<file path="src/rtl/pwm_capture.sv">
// rtl/pwm_capture.sv - PWM period/high-time capture with 7-step restoring duty divider
module pwm_capture #(
  parameter int WIDTH       = 12,
  parameter int SYNC_STAGES = 2
) (
  input  logic             clk,
  input  logic             rst_n,
  input  logic             pwm_in,
  input  logic             clr_ovr,
  output logic [WIDTH-1:0] period_out,
  output logic [6:0]       duty_out,
  output logic             valid,
  output logic             busy,
  output logic             timeout,
  output logic             ovr
);

  localparam logic [0:0]       ST_IDLE = 1'b0;
  localparam logic [0:0]       ST_DIV  = 1'b1;
  localparam int               DW      = WIDTH + 7;
  localparam logic [WIDTH-1:0] CNT_MAX = {WIDTH{1'b1}};

  logic [SYNC_STAGES-1:0] sync_q;
  logic                   lvl;
  logic                   lvl_d;
  logic                   rise;
  logic [WIDTH-1:0]       cnt_per;
  logic [WIDTH-1:0]       cnt_hi;
  logic [WIDTH-1:0]       per_cap;
  logic [0:0]             state;
  logic [2:0]             step;
  logic [DW-1:0]          rem;
  logic [DW-1:0]          dsh;
  logic [DW-1:0]          rem_nxt;
  logic [5:0]             quo;
  logic                   qbit;
  logic                   armed;
  logic                   fired;
  logic                   start;
  logic                   drop;
  logic                   to_fire;

  assign lvl     = sync_q[SYNC_STAGES-1];
  assign rise    = lvl & ~lvl_d;
  assign busy    = (state == ST_DIV);
  assign start   = rise & armed & ~busy;
  assign drop    = rise & armed & busy;
  // An edge in the saturation cycle wins; fired keeps a static line from re-triggering
  assign to_fire = (cnt_per == CNT_MAX) & ~fired & ~rise & ~busy;
  assign qbit    = (rem >= dsh);
  assign rem_nxt = qbit ? (rem - dsh) : rem;

  always_ff @(posedge clk or negedge rst_n) begin
    if (!rst_n) begin
      sync_q  <= '0;
      lvl_d   <= 1'b0;
      cnt_per <= '0;
      cnt_hi  <= '0;
    end else begin
      sync_q <= {sync_q[SYNC_STAGES-2:0], pwm_in};
      lvl_d  <= lvl;
      if (rise) begin
        cnt_per <= WIDTH'(1);
        cnt_hi  <= WIDTH'(1);
      end else begin
        if (cnt_per != CNT_MAX) cnt_per <= cnt_per + WIDTH'(1);
        if (lvl && cnt_hi != CNT_MAX) cnt_hi <= cnt_hi + WIDTH'(1);
      end
    end
  end

  always_ff @(posedge clk or negedge rst_n) begin
    if (!rst_n) begin
      state      <= ST_IDLE;
      step       <= '0;
      rem        <= '0;
      dsh        <= '0;
      quo        <= '0;
      per_cap    <= '0;
      armed      <= 1'b0;
      fired      <= 1'b0;
      period_out <= '0;
      duty_out   <= '0;
      valid      <= 1'b0;
      timeout    <= 1'b0;
      ovr        <= 1'b0;
    end else begin
      valid <= 1'b0;
      if (rise) begin
        armed <= 1'b1;
        fired <= 1'b0;
      end
      if (start) begin
        // Quotient never exceeds 100, so a divisor pre-shifted by 6 covers all 7 bits
        state   <= ST_DIV;
        step    <= '0;
        rem     <= DW'(cnt_hi) * DW'(100);
        dsh     <= DW'(cnt_per) << 6;
        quo     <= '0;
        per_cap <= cnt_per;
      end else if (busy) begin
        rem  <= rem_nxt;
        dsh  <= dsh >> 1;
        quo  <= {quo[4:0], qbit};
        step <= step + 3'd1;
        if (step == 3'd6) begin
          state      <= ST_IDLE;
          period_out <= per_cap;
          duty_out   <= {quo, qbit};
          valid      <= 1'b1;
          timeout    <= 1'b0;
        end
      end else if (to_fire) begin
        period_out <= '0;
        duty_out   <= lvl ? 7'd100 : 7'd0;
        valid      <= 1'b1;
        timeout    <= 1'b1;
        armed      <= 1'b0;
        fired      <= 1'b1;
      end
      if (drop) ovr <= 1'b1;
      else if (clr_ovr) ovr <= 1'b0;
    end
  end

endmodule

</file>
<file path="config.mk">
export PLATFORM = asap7
export DESIGN_NAME = pwm_capture
export DESIGN_NICKNAME = d
export VERILOG_FILES = /design/src/rtl/pwm_capture.sv
export SDC_FILE = /design/constraint.sdc
export NUM_CORES = 1
export LEC_CHECK = 0
export ABC_AREA = 1
export BUFFER_PORTS_ARGS = -buffer_cell BUFx2_ASAP7_75t_R
export CORE_ASPECT_RATIO = 0.9
export CORE_UTILIZATION = 60
export CORNER = WC
export CTS_BUF_LIST = BUFx16f_ASAP7_75t_R
export DETAILED_ROUTE_END_ITERATION = 10
export PLACE_DENSITY_LB_ADDON = 0.08
export SKIP_CTS_REPAIR_TIMING = 1
export SLEW_MARGIN = 20
export SYNTH_ARGS = -nofsm -noshare
export SYNTH_HDL_FRONTEND = slang
export SYNTH_SLANG_ARGS = --single-unit
</file>
<file path="constraint.sdc">
# times in ps, capacitances in fF
create_clock -name clk -period 1492 [get_ports clk]
set_input_delay 298.4 -clock clk [delete_from_list [all_inputs] [get_ports clk]]
set_output_delay 298.4 -clock clk [all_outputs]
set_load 10 [all_outputs]
</file>
; ---- Word level (Yosys, flattened, before mapping)
; Index checks and enable logic that the tools add are counted.
[word_totals]
register_bits = 111
input_bits = 4
output_inout_bits = 23
elab_cells = 89
[classes]
n_addsub = 4
multipliers = 1
magnitude_cmp = 1
eq_ne = 5
n_mux = 40
n_bitwise = 12
reduce_logical = 9
[ops]
columns = op, count
row1 = $mux W19, 5
row2 = $mux W12, 7
row3 = $mux W7, 4
row4 = $add A12 B1 Y12 const B, 2
row5 = $ne A12 B12 Y1 const B, 2
row6 = $mux W1, 20
row7 = $ge A19 B19 Y1, 1
row8 = $sub A19 B19 Y19, 1
row9 = $mul A12 B5 Y17 const B, 1
row10 = $eq A12 B12 Y1 const B, 1
row11 = $mux W6, 2
row12 = $reduce_bool A2 Y1, 6
row13 = $and A1 B1 Y1, 7
row14 = $mux W3, 2
row15 = $not A1 Y1, 5
row16 = $add A3 B1 Y3 const B, 1
row17 = $eq A3 B3 Y1 const B, 1
row18 = $reduce_and A3 Y1, 1
row19 = $ne A2 B1 Y1 const B, 1
row20 = $reduce_and A2 Y1, 1
row21 = $logic_and A1 B1 Y1, 1

; ---- Logic depth before layout (Yosys ltp)
; Gate-level depths: netlist (run 1).
[depth]
word_depth = 8
mapped_depth = 17
ltp_nobuf = 16

; ---- Least setup slack after synthesis (run 1)
; Ideal clock, no wire load.
[synth_path]
path_type = register -> register
startpoint = register cnt_hi[0]
endpoint = register rem[13]
setup_time_ps = 36.5
t_arrival_ps = 598.6
required_ps = 1455.5
path_slack_ps = 856.8
path_stages_with_launch = 15
path_buffers = 1
synth_period_minus_slack_ps = 635.2
cell_sequence = DFFASRHQNx1 -> BUFx2 -> XNOR2x2 -> XOR2x2 -> INVx1 -> NOR2x1 -> FAx1 -> FAx1 -> INVx1 -> AOI21x1 -> OAI21x1 -> OAI21x1 -> XOR2x2 -> AOI22x1 -> AOI21x1
[synth_between]
elab_chain_len = 2
[synth_rtl]
columns = item, line
row1 = start: declaration, 28  ; logic [WIDTH-1:0] cnt_hi;
row2 = start signal: assignment, 67  ; if (lvl && cnt_hi != CNT_MAX) cnt_hi <= cnt_hi + WIDTH'(1);
row3 = $mul A12 B5 Y17, 97  ; rem <= DW'(cnt_hi) * DW'(100);
row4 = $mux W19, 93  ; if (start) begin
row5 = end signal: assignment, 97
row6 = end signal: assignment, 102  ; rem <= rem_nxt;
row7 = end: declaration, 32  ; logic [DW-1:0] rem;
; Every way passes these cells.
; A chain may end at the register's enable or synchronous reset.

; ---- Final worst setup path (run 1)
[layout_path]
startpoint = register cnt_per[0]
endpoint = register duty_out[0]
[layout_between]
elab_chain_len = 6
[layout_rtl]
columns = item, line
row1 = start: declaration, 27  ; logic [WIDTH-1:0] cnt_per;
row2 = start signal: assignment, 66  ; if (cnt_per != CNT_MAX) cnt_per <= cnt_per + WIDTH'(1);
row3 = $eq A12 B12 Y1, 49  ; assign to_fire = (cnt_per == CNT_MAX) & ~fired & ~rise & ~busy;
row4 = $and A1 B1 Y1 (3 in a row), 49
row5 = $reduce_bool A2 Y1 (no source line), --
row6 = $reduce_and A3 Y1 (no source line), --
row7 = end signal: assignment, 109  ; duty_out <= {quo, qbit};
row8 = end signal: assignment, 115  ; duty_out <= lvl ? 7'd100 : 7'd0;
row9 = end: declaration, 11  ; output logic [6:0] duty_out,
; Every way passes these cells.

==> impl_metrics.json, run 1 <==
{
  "outcome": "complete, no violations",
  "grt_first_pass_wirelength_um": 3218,
  "worst_pin_slew_ps": 221.7,
  "timing.max_slew.rel_slack_pct": 30.72,
  "fin_cells": 1082,
  "htree_num_levels": 3,
  "core_area_sq_um": 188.3,
  "firstDrtPassIters": 4,
  "post_drt_wl_per_cell_um": 1.781,
  "dpl_cell_area_sq_um": 120.0,
  "area_growth_syn_to_layout_pct": 8.609,
  "die_w_um": 16.56,
  "worstSetupEndpointType": "register",
  "multi_input_area_sq_um": 60.70,
  "std_cell_rows": 48,
  "timing.final.hold_violations": 0,
  "post_route_antenna_net_violation_count": 0,
  "drtIter0Drc": 224,
  "dp_hpwl_um": 1471,
  "setup_total_negative_slack_ps": 0,
  "final_layout_size_suffix_gt1_share_pct": 21.60,
  "num_io_pins": 27,
  "clock_tree_from_tritoncts": "built",
  "starting_density_of_the_core_pct": 60.81,
  "crit_family": "simple AND/OR/NAND/NOR gates",
  "clock_tree.root_cell": "BUFx16f",
  "cts-buffers-inserted": 9,
  "numPortBuffers": 26,
  "synth_cell_types": 46,
  "final.setup.worst_slack_ps": 682.2,
  "timing.critical_path.slowest_cell_delay_ps": 122,
  "grt_overflow": 0,
  "final_net_count": 989,
  "yosys_most_used_dff": "DFFASRHQNx1",
  "finalSetupViolCount": 0,
  "clock_sink_count": 110,
  "final_max_slew_viol_count": 0,
  "n_fill_cell": 1063,
  "seqCellArea_sq_um": 41.70,
  "maximum_number_of_pins_on_one_net_before_global_route_repair": 67,
  "synth-async-reset-ratio_pct": 100.0,
  "post_synth_instance_area_sq_um": 114.5,
  "place.detailed.instances": 1066,
  "antenna_cells_inserted": 0,
  "postSynthCellCount": 865,
  "drt-vias-per-instance": 6.713,
  "critical_path_peak_fanout": 23,
  "path_cells": "NOR2x1 -> AND2x2 -> NAND2x2 -> NOR2x2 -> NAND2x1 -> NOR2x1 -> AND3x2 -> NAND2x2 -> NOR2x2 -> AND3x1 -> AO21x2 -> BUFx2 -> NAND2x1 -> OAI21x1",
  "yosysTopAreaCellShare_pct": 36.42,
  "final_cell_mix": "137 x INVx1, 110 x DFFASRHQNx1, 110 x TIEHIx1, 86 x NOR2x1",
  "vdd.ir_drop.worst_mv": 1.233,
  "synth.ff_latch_count": 110,
  "power_leakage_uw": 1.307,
  "crit_path_start_kind": "register",
  "place_congestion": 0.5698,
  "yosysWarnings": 1,
  "drt_drc": 0,
  "synth_area_leader_cell": "DFFASRHQNx1",
  "cap_viol_max_count": 0,
  "routed_wirelength_um": 1927,
  "rsz0062_at_grt": "no",
  "hp-class": "reg2reg",
  "layout_min_cycle_time_ps": 809.8,
  "critPathArrivalTime_ps": 842,
  "grt_util_all_layers_pct": 9.732,
  "synth_sequential_area_ratio_pct": 36.42,
  "synth.area.top_cells": "DFFASRHQNx1 36%, NOR2x1 6.6%, OAI21x1 6.2%",
  "routed-wl-m4_um": 139,
  "design_area_sq_um": 124.3,
  "final_min_period_over_clock_period_pct": 54.27,
  "route.vias.total": 7264,
  "clk_path_buf_depth": 2,
  "slowest_stage": "BUFx2",
  "dr_wl_m3_um": 949,
  "cp_num_buf_inv": 1,
  "pwr_density_cell_mw_per_mm2": 2842,
  "worst_skew_pair.late_latency_ps": 73,
  "max_clock_freq_mhz": 1235,
  "pre_cts_slack_ps": 690.4,
  "first_global_vias": 6790,
  "mostFrequentLayoutCell": "INVx1",
  "crit_required_ps": 1524,
  "die-height_um": 15.10,
  "die_area_sq_um": 250.1,
  "detail_route.wirelength.m2_um": 813,
  "setup.worst_path.class": "reg2reg",
  "clk_transition_reported_paths_ps": 21,
  "finalClockSkew_ps": 9.604,
  "synthesis.area_per_instance_sq_um": 0.1323
}
==> cells in the mapped netlist, drive strengths merged, types with 9 or more instances <==
library cell / count
OAI21: 61
NAND3: 11
XNOR2: 12
OA21: 16
AND3: 19
XOR2: 38
BUF: 36
AO221: 11
INV: 161
NAND2: 84
DFFASRHQN: 110
AO22: 9
AND2: 39
AOI21: 48
AO21: 77
NOR2: 95
==> per-layer routing <==
layer  up-vias  track usage (%)  share of wire (%)
M5           0            1.667                1.2
M7           -                0                  0
M3         287            19.65                 49
M6           0                0                  0
M4          21            2.177                7.2
M1        2843                -                  -
M2        4113            23.94                 42
==> per-stage QoR <==
stage | total power (uW) | hold slack [ps] | util [%]
CTS | 354.5 | 73.48 | 66.05
detailed placement | 288.6 | 73.82 | 63.75
global placement | 287.2 | 74.52 | 63.75
floorplan | 273.3 | 67.23 | -
global route | 367.4 | 76.84 | 66.05
finish | 353.3 | 70.69 | 66.05
==> power breakdown <==
group | switching [uW] | total, uW | internal [uW]
logic | 107 | 192 | 83.2
clock network | 30.0 | 65.6 | 35.5
registers | 15.9 | 96.1 | 79.9
total | 153 | 353 | 199
==> final cells by class <==
type                            count  share of cell area [%]
Tap cell                           96                   2.251
Sequential cell                   110                   33.54
Clock buffer                        9                   2.322
Timing Repair Buffer               32                   1.923
Multi-Input combinational cell    557                   48.82
Inverter                          161                   6.133
Clock inverter                      7                   1.149
Tie cell                          110                   3.870
==> flip-flops by register name (all words and copies together) (netlist names) <==
register / flops
sync_q: 2
step: 3
quo: 6
ovr: 1
cnt_hi: 12
busy: 1
period_out: 12
per_cap: 12
rem: 19
valid: 1
fired: 1
timeout: 1
armed: 1
lvl_d: 1
cnt_per: 12
duty_out: 7
dsh: 18
==> final timing paths <==
kind,startpoint,to,slack (ps),cells after the start
setup / recovery,cnt_per[0],duty_out[0],682,14
setup reg to reg,cnt_per[0],duty_out[0],682,14
hold / removal,sync_q[0],sync_q[1],71,1
min in group asynchronous,rst_n,period_out[3],256,1
max in group asynchronous,rst_n,cnt_hi[9],1019,2
hold reg to reg,sync_q[0],sync_q[1],71,1
==> kinds of logic (layout without fill, tap and decap cells) <==
| logic type | after synthesis | after routing | share of synthesized area [%] |
|---|---|---|---|
| other cells | 1 | 110 | 0.03821 |
| flops | 110 | 110 | 36.42 |
| simple gates | 260 | 260 | 21.87 |
| xor+xnor | 50 | 50 | 7.056 |
| buf+inv | 197 | 209 | 10.52 |
| compound gates | 235 | 235 | 22.47 |
| fa+ha+maj | 12 | 12 | 1.630 |
No activity file was read; power rests on OpenSTA's default activity.
==> run 2: changes to the inputs <==
--- a/config.mk
+++ b/config.mk
@@ -5,7 +5,7 @@
 export SDC_FILE = /design/constraint.sdc
 export NUM_CORES = 1
 export LEC_CHECK = 0
-export ABC_AREA = 1
+export ABC_AREA = 0
 export BUFFER_PORTS_ARGS = -buffer_cell BUFx2_ASAP7_75t_R
 export CORE_ASPECT_RATIO = 0.9
 export CORE_UTILIZATION = 60
==> constraint.sdc (replaced) <==
# times in ps, capacitances in fF
create_clock -name clk -period 810 [get_ports clk]
set_input_delay 162 -clock clk [delete_from_list [all_inputs] [get_ports clk]]
set_output_delay 162 -clock clk [all_outputs]
set_load 10 [all_outputs]
==> run 2 against run 1 <==
Against the previous run: core utilization up 1.5 points; power is 130% higher; clock skew is 1.4 ps lower; largest power group unchanged; routed wire length grew 8.6%; sequential share of layout area up 0.58 points; synthesized cell count shrank 7.9%; critical path type unchanged; cell count shrank 6.4%; global-route usage up 0.81 points.
==> impl_metrics.json, run 2 <==
{
  "pre_cts_slack_ps": 48.56,
  "postSynthCellCount": 797,
  "antenna_cells_inserted": 0,
  "pwr_density_cell_mw_per_mm2": 6643,
  "max_flop_register": "rem",
  "final_min_period_over_clock_period_pct": 95.12,
  "largest_register_ff_count": 19,
  "yosysTopAreaCellShare_pct": 37.58,
  "netlist_top_cells_count": "110 x DFFASRHQNx1, 79 x INVx1, 59 x AO21x1",
  "routed_wirelength_um": 2092,
  "post_route_antenna_net_violation_count": 0,
  "synth_area_leader_cell": "DFFASRHQNx1",
  "num_io_pins": 27,
  "rsz0062_at_grt": "no",
  "die_w_um": 16.33,
  "clock_tree_from_tritoncts": "built",
  "clk_transition_reported_paths_ps": 20,
  "cap_viol_max_count": 0,
  "timing.max_slew.rel_slack_pct": 22.65,
  "worst_pin_slew_ps": 247.5,
  "dp_hpwl_um": 1528,
  "place_congestion": 0.6193,
  "setup.worst_path.class": "reg2reg",
  "final.setup.worst_slack_ps": 39.56,
  "final_net_count": 922,
  "synth_cell_types": 48,
  "grt_overflow": 0,
  "cts-buffers-inserted": 9,
  "clk_path_buf_depth": 2,
  "synth.ff_latch_count": 110,
  "r2r_setup_slack_ps": 40,
  "critical_path_peak_fanout": 4,
  "worst_skew_pair.late_latency_ps": 72,
  "route.vias.total": 7622,
  "final_cell_mix": "110 x DFFASRHQNx1, 110 x TIEHIx1, 79 x INVx1, 59 x AO21x1",
  "post_synth_instance_area_sq_um": 111.0,
  "power_leakage_uw": 1.267,
  "clock_sink_count": 110,
  "core_area_sq_um": 180.9,
  "std_cell_rows": 47,
  "hp-class": "reg2reg",
  "drt_drc": 0,
  "grt_first_pass_wirelength_um": 3399,
  "yosysWarnings": 1,
  "synthAdderAreaFrac_pct": 2.510,
  "critPathArrivalTime_ps": 806,
  "numPortBuffers": 26,
  "final_max_slew_viol_count": 0,
  "setup_total_negative_slack_ps": 0,
  "first_global_vias": 6962,
  "starting_density_of_the_core_pct": 61.33,
  "finalSetupViolCount": 0,
  "synth_comb_area_leader": "compound AO/OA/AOI/OAI gates",
  "timing.final.hold_violations": 0,
  "synthesis.area_per_instance_sq_um": 0.1392,
  "drt-vias-per-instance": 7.524,
  "synth.area.top_cells": "DFFASRHQNx1 38%, XNOR2x2 6.9%, AO21x1 4.7%",
  "synthesized_area_fraction_occupied_by_ao_oa_aoi_and_oai_cells_pct": 22.86,
  "synth-async-reset-ratio_pct": 100.0,
  "synth_sequential_area_ratio_pct": 37.58,
  "max_clock_freq_mhz": 1298,
  "final_layout_size_suffix_gt1_share_pct": 29.92,
  "grt_util_all_layers_pct": 10.54,
  "yosys.area_share.simple_pct": 20.63,
  "die-height_um": 14.90,
  "synthMostInstantiatedCell": "DFFASRHQNx1",
  "yosys_most_used_dff": "DFFASRHQNx1",
  "htree_num_levels": 3,
  "post_drt_wl_per_cell_um": 2.065,
  "layout_min_cycle_time_ps": 770.4,
  "area_growth_syn_to_layout_pct": 10.17,
  "die_area_sq_um": 243.4,
  "top_regs": "rem x19, dsh x18",
  "crit_path_start_kind": "register",
  "vdd.ir_drop.worst_mv": 3.024,
  "worstSetupEndpointType": "register",
  "synth_xor_area_share_pct": 9.540,
  "maximum_number_of_pins_on_one_net_before_global_route_repair": 63,
  "firstDrtPassIters": 4,
  "outcome": "complete, no violations",
  "crit_required_ps": 845,
  "n_fill_cell": 934,
  "drtIter0Drc": 217,
  "finalClockSkew_ps": 8.157,
  "clock_tree.root_cell": "BUFx16f"
}
[run 2: cell count changes after synthesis, sizes merged, moves of 26 or more]
| cell | change |
|---|---|
| NOR2 | -74 |
| OA211 | +26 |
| INV | -80 |
| NAND2 | -28 |
| AOI21 | -27 |
| XNOR2 | +36 |
| OR3 | +49 |
[run 2: cells by family (layout without fill, tap and decap cells)]
group	count (synthesis)	in the layout
flops	110	110
xor+xnor	66	66
compound gates	219	219
buf+inv	132	145
other cells	1	110
simple gates	250	250
fa+ha+maj	19	19
[run 2: power by group]
part           internal [uW]  total (uW)  switching, uW
Sequential               183         233           49.4
Combinational            225         458            233
Clock                   65.5         121           55.5
[run 2: final cells by class]
cell class / count / area [sq um] / share of cell area (%)
clock inverters: 7 / 1.268 / 1.038
flip-flops and latches: 110 / 41.70 / 34.11
repair buffers: 48 / 3.616 / 2.958
inverters: 81 / 3.587 / 2.934
clock buffers: 9 / 2.887 / 2.362
multi-input cells: 554 / 61.63 / 50.42
tie cells: 110 / 4.811 / 3.936
well taps: 94 / 2.741 / 2.242
[run 2: critical path: stages, from the launching register on]
cell	delay (ps)
DFFASRHQNx1	111
INVx1	28
NAND2x1	21
FAx1	53
FAx1	63
OA22x2	56
AO221x1	57
OA211x2	63
OR5x1	82
AND2x2	41
AO32x1	45
XNOR2x2	49
AO21x1	34
AO31x2	33
[run 2: per-layer routing]
layer | wire, um | up-vias | GRT usage (%)
M3 | 1048 | 415 | 20.89
M1 | - | 2826 | -
M4 | 187 | 41 | 2.103
M5 | 28 | 0 | 1.659
M2 | 828 | 4340 | 26.85
M7 | 0 | - | 0
M6 | 0 | 0 | 0
[run 2: path summary, 6_finish.rpt]
kind / end / depth (start not counted) / from
worst max-delay path: rem[17] / 13 / dsh[0]
worst min-delay path: sync_q[1] / 1 / sync_q[0]
worst max register to register: rem[17] / 13 / dsh[0]
worst min register to register: sync_q[1] / 1 / sync_q[0]
max in group asynchronous: duty_out[5] / 2 / rst_n
min in group asynchronous: cnt_hi[3] / 1 / rst_n
[run 2: stage by stage]
stage | hold slack (ps) | power, uW | instances | utilization [%] | cell area (sq um)
final | 70.43 | 812.1 | 1013 | 67.57 | 122.2
after global routing | 73.11 | 838.9 | 1013 | 67.57 | 122.2
after floorplan | 67.23 | 637.8 | 906 | - | 115.7
after detailed placement | 71.25 | 689.1 | 997 | 65.27 | 118.1
after global placement | 68.82 | 681.0 | 997 | 65.27 | 118.1
after CTS | 70.78 | 810.9 | 1013 | 67.57 | 122.2
==> run 3: changes to the inputs <==
--- a/config.mk
+++ b/config.mk
@@ -8,7 +8,7 @@
 export ABC_AREA = 0
 export BUFFER_PORTS_ARGS = -buffer_cell BUFx2_ASAP7_75t_R
 export CORE_ASPECT_RATIO = 0.9
-export CORE_UTILIZATION = 60
+export CORE_UTILIZATION = 45
 export CORNER = WC
 export CTS_BUF_LIST = BUFx16f_ASAP7_75t_R
 export DETAILED_ROUTE_END_ITERATION = 10
==> run 3 against run 2 <==
Against the previous run: first-iteration DRC count decreased by 3.2%; core utilization decreased by 17 points; final area increased by 0.52%; setup slack improved by 11 ps; die area increased by 29%; cell count increased by 1.7%; flip-flop and latch count unchanged; routed wire length increased by 2.4%; global-route usage decreased by 2.1 points; sequential power about the same; sequential share of layout area decreased by 0.18 points; critical endpoint unchanged; highest routed layer unchanged.
==> impl_metrics.json, run 3 (synthesis gave the netlist of run 2 again) <==
{
  "outcome": "complete, no violations",
  "core_area_sq_um": 240.9,
  "clock_tree.root_cell": "BUFx16f",
  "maximum_number_of_pins_on_one_net_before_global_route_repair": 66,
  "final_cell_mix": "110 x DFFASRHQNx1, 110 x TIEHIx1, 79 x INVx1, 59 x AO21x1",
  "numPortBuffers": 26,
  "starting_density_of_the_core_pct": 46.05,
  "dp_hpwl_um": 1554,
  "final_min_period_over_clock_period_pct": 93.80,
  "r2r_setup_slack_ps": 50,
  "min_path_cells": 1,
  "largest_register_ff_count": 19,
  "crit_path_start_kind": "register",
  "clock_tree_from_tritoncts": "built",
  "power_leakage_uw": 1.272,
  "clk_transition_reported_paths_ps": 21,
  "worst_skew_pair.late_latency_ps": 70,
  "swShare_pct": 41.32,
  "final_net_count": 925,
  "r2r.worst_path.cells": 13,
  "area_growth_syn_to_layout_pct": 10.75,
  "worstSetupEndpointType": "register",
  "timing.max_slew.rel_slack_pct": 28.38,
  "timing.hold.worst.start": "sync_q[0]",
  "top_regs": "rem x19, dsh x18",
  "power_frac_clock_pct": 14.8,
  "crit_required_ps": 846,
  "firstDrtPassIters": 4,
  "internal-power_uw": 473.8,
  "multi_input_area_sq_um": 61.63,
  "critical_path_peak_fanout": 4,
  "antenna_cells_inserted": 0,
  "finalSetupViolCount": 0,
  "n_fill_cell": 1287,
  "final_max_slew_viol_count": 0,
  "cts-buffers-inserted": 9,
  "hp-class": "reg2reg",
  "routed_wirelength_um": 2142,
  "worst_r2r_endpoint": "rem[17]",
  "die-height_um": 16.90,
  "finalClockSkew_ps": 7.229,
  "drt_drc": 0,
  "route.vias.total": 7543,
  "std_cell_rows": 54,
  "grt_overflow": 0,
  "power.net_switching_uw": 334.6,
  "grt_first_pass_wirelength_um": 3467,
  "drt-vias-per-instance": 7.323,
  "max_clock_freq_mhz": 1316,
  "regToRegStartpoint": "dsh[0]",
  "place_congestion": 0.5581,
  "clock_sink_count": 110,
  "clk_path_buf_depth": 2,
  "first_global_vias": 7024,
  "final_layout_size_suffix_gt1_share_pct": 30.15,
  "power.share.sequential_pct": 28.5,
  "timing.final.hold_violations": 0,
  "die_area_sq_um": 313.4,
  "cap_viol_max_count": 0,
  "num_io_pins": 27,
  "power_frac_comb_pct": 56.8,
  "setup_total_negative_slack_ps": 0,
  "drtIter0Drc": 210,
  "post_drt_wl_per_cell_um": 2.080,
  "worst_pin_slew_ps": 229.2,
  "rsz0062_at_grt": "no",
  "die_w_um": 18.55,
  "layout_min_cycle_time_ps": 759.7,
  "htree_num_levels": 3,
  "min_to": "sync_q[1]",
  "timing.hold.ws_ps": 67.84,
  "seqCellArea_sq_um": 41.70,
  "grt_util_all_layers_pct": 8.420,
  "post_route_antenna_net_violation_count": 0,
  "critPathArrivalTime_ps": 796,
  "setup.worst_path.class": "reg2reg",
  "pwr_density_cell_mw_per_mm2": 6589,
  "vdd.ir_drop.worst_mv": 4.115,
  "max_flop_register": "rem"
}
==> run 3: final cells by class <==
type | count | area share (%)
sequential | 110 | 33.93
clock inverter | 7 | 0.9492
tap | 108 | 2.563
timing repair buffer | 51 | 3.215
clock buffer | 9 | 2.349
multi-input combinational | 554 | 50.15
tie | 110 | 3.916
inverter | 81 | 2.919
==> run 3: layer usage <==
layer	GRT usage [%]	wire length, um	vias to the layer above
M1	-	-	2832
M2	21.11	914	4371
M3	16.92	1062	307
M4	1.698	138	33
M5	1.260	26	0
M6	0	0	0
M7	0	0	-
==> run 3: worst max path at each step <==
stage,end,from,slack [ps],cells after the start
5_1_grt,rem[17],dsh[0],28,13
3_5_place_dp,rem[17],dsh[0],54,13
2_1_floorplan,rem[15],cnt_hi[2],81,15
6_report,rem[17],dsh[0],50,13
4_1_cts,rem[17],dsh[0],50,13
3_3_place_gp,rem[17],dsh[0],61,13
==> run 3: power by group through the flow <==
stage | Combinational, uW | Sequential (uW) | Clock, uW
final | 460 | 231 | 120
after global routing | 481 | 235 | 125
after CTS | 460 | 231 | 122
after detailed placement | 459 | 233 | 0
after global placement | 455 | 232 | 0
after floorplan | 415 | 223 | 0
==> run 3: worst max-delay path, cell delays in order, from the launching register on <==
cell and delay [ps]:
DFFASRHQNx1 110, INVx1 26, NAND2x1 20, FAx1 55
FAx1 63, OA22x2 55, AO221x1 57, OA211x2 63
OR5x1 82, AND2x2 41, AO32x1 44, XNOR2x2 48
AO21x1 33, AO31x2 31
==> run 3: stage by stage <==
| step | utilization [%] | worst slack, ps | cell area, sq um | total power, uW | std cells |
|---|---|---|---|---|---|
| CTS | 50.91 | 49.97 | 122.6 | 812.8 | 1028 |
| detailed placement | 49.23 | 54.30 | 118.6 | 691.8 | 1012 |
| global placement | 49.23 | 60.88 | 118.6 | 687.1 | 1012 |
| finish | 51.00 | 50.25 | 122.9 | 809.7 | 1030 |
| global route | 51.00 | 28.04 | 122.9 | 840.5 | 1030 |
| floorplan | - | 81.15 | 115.7 | 637.8 | 906 |
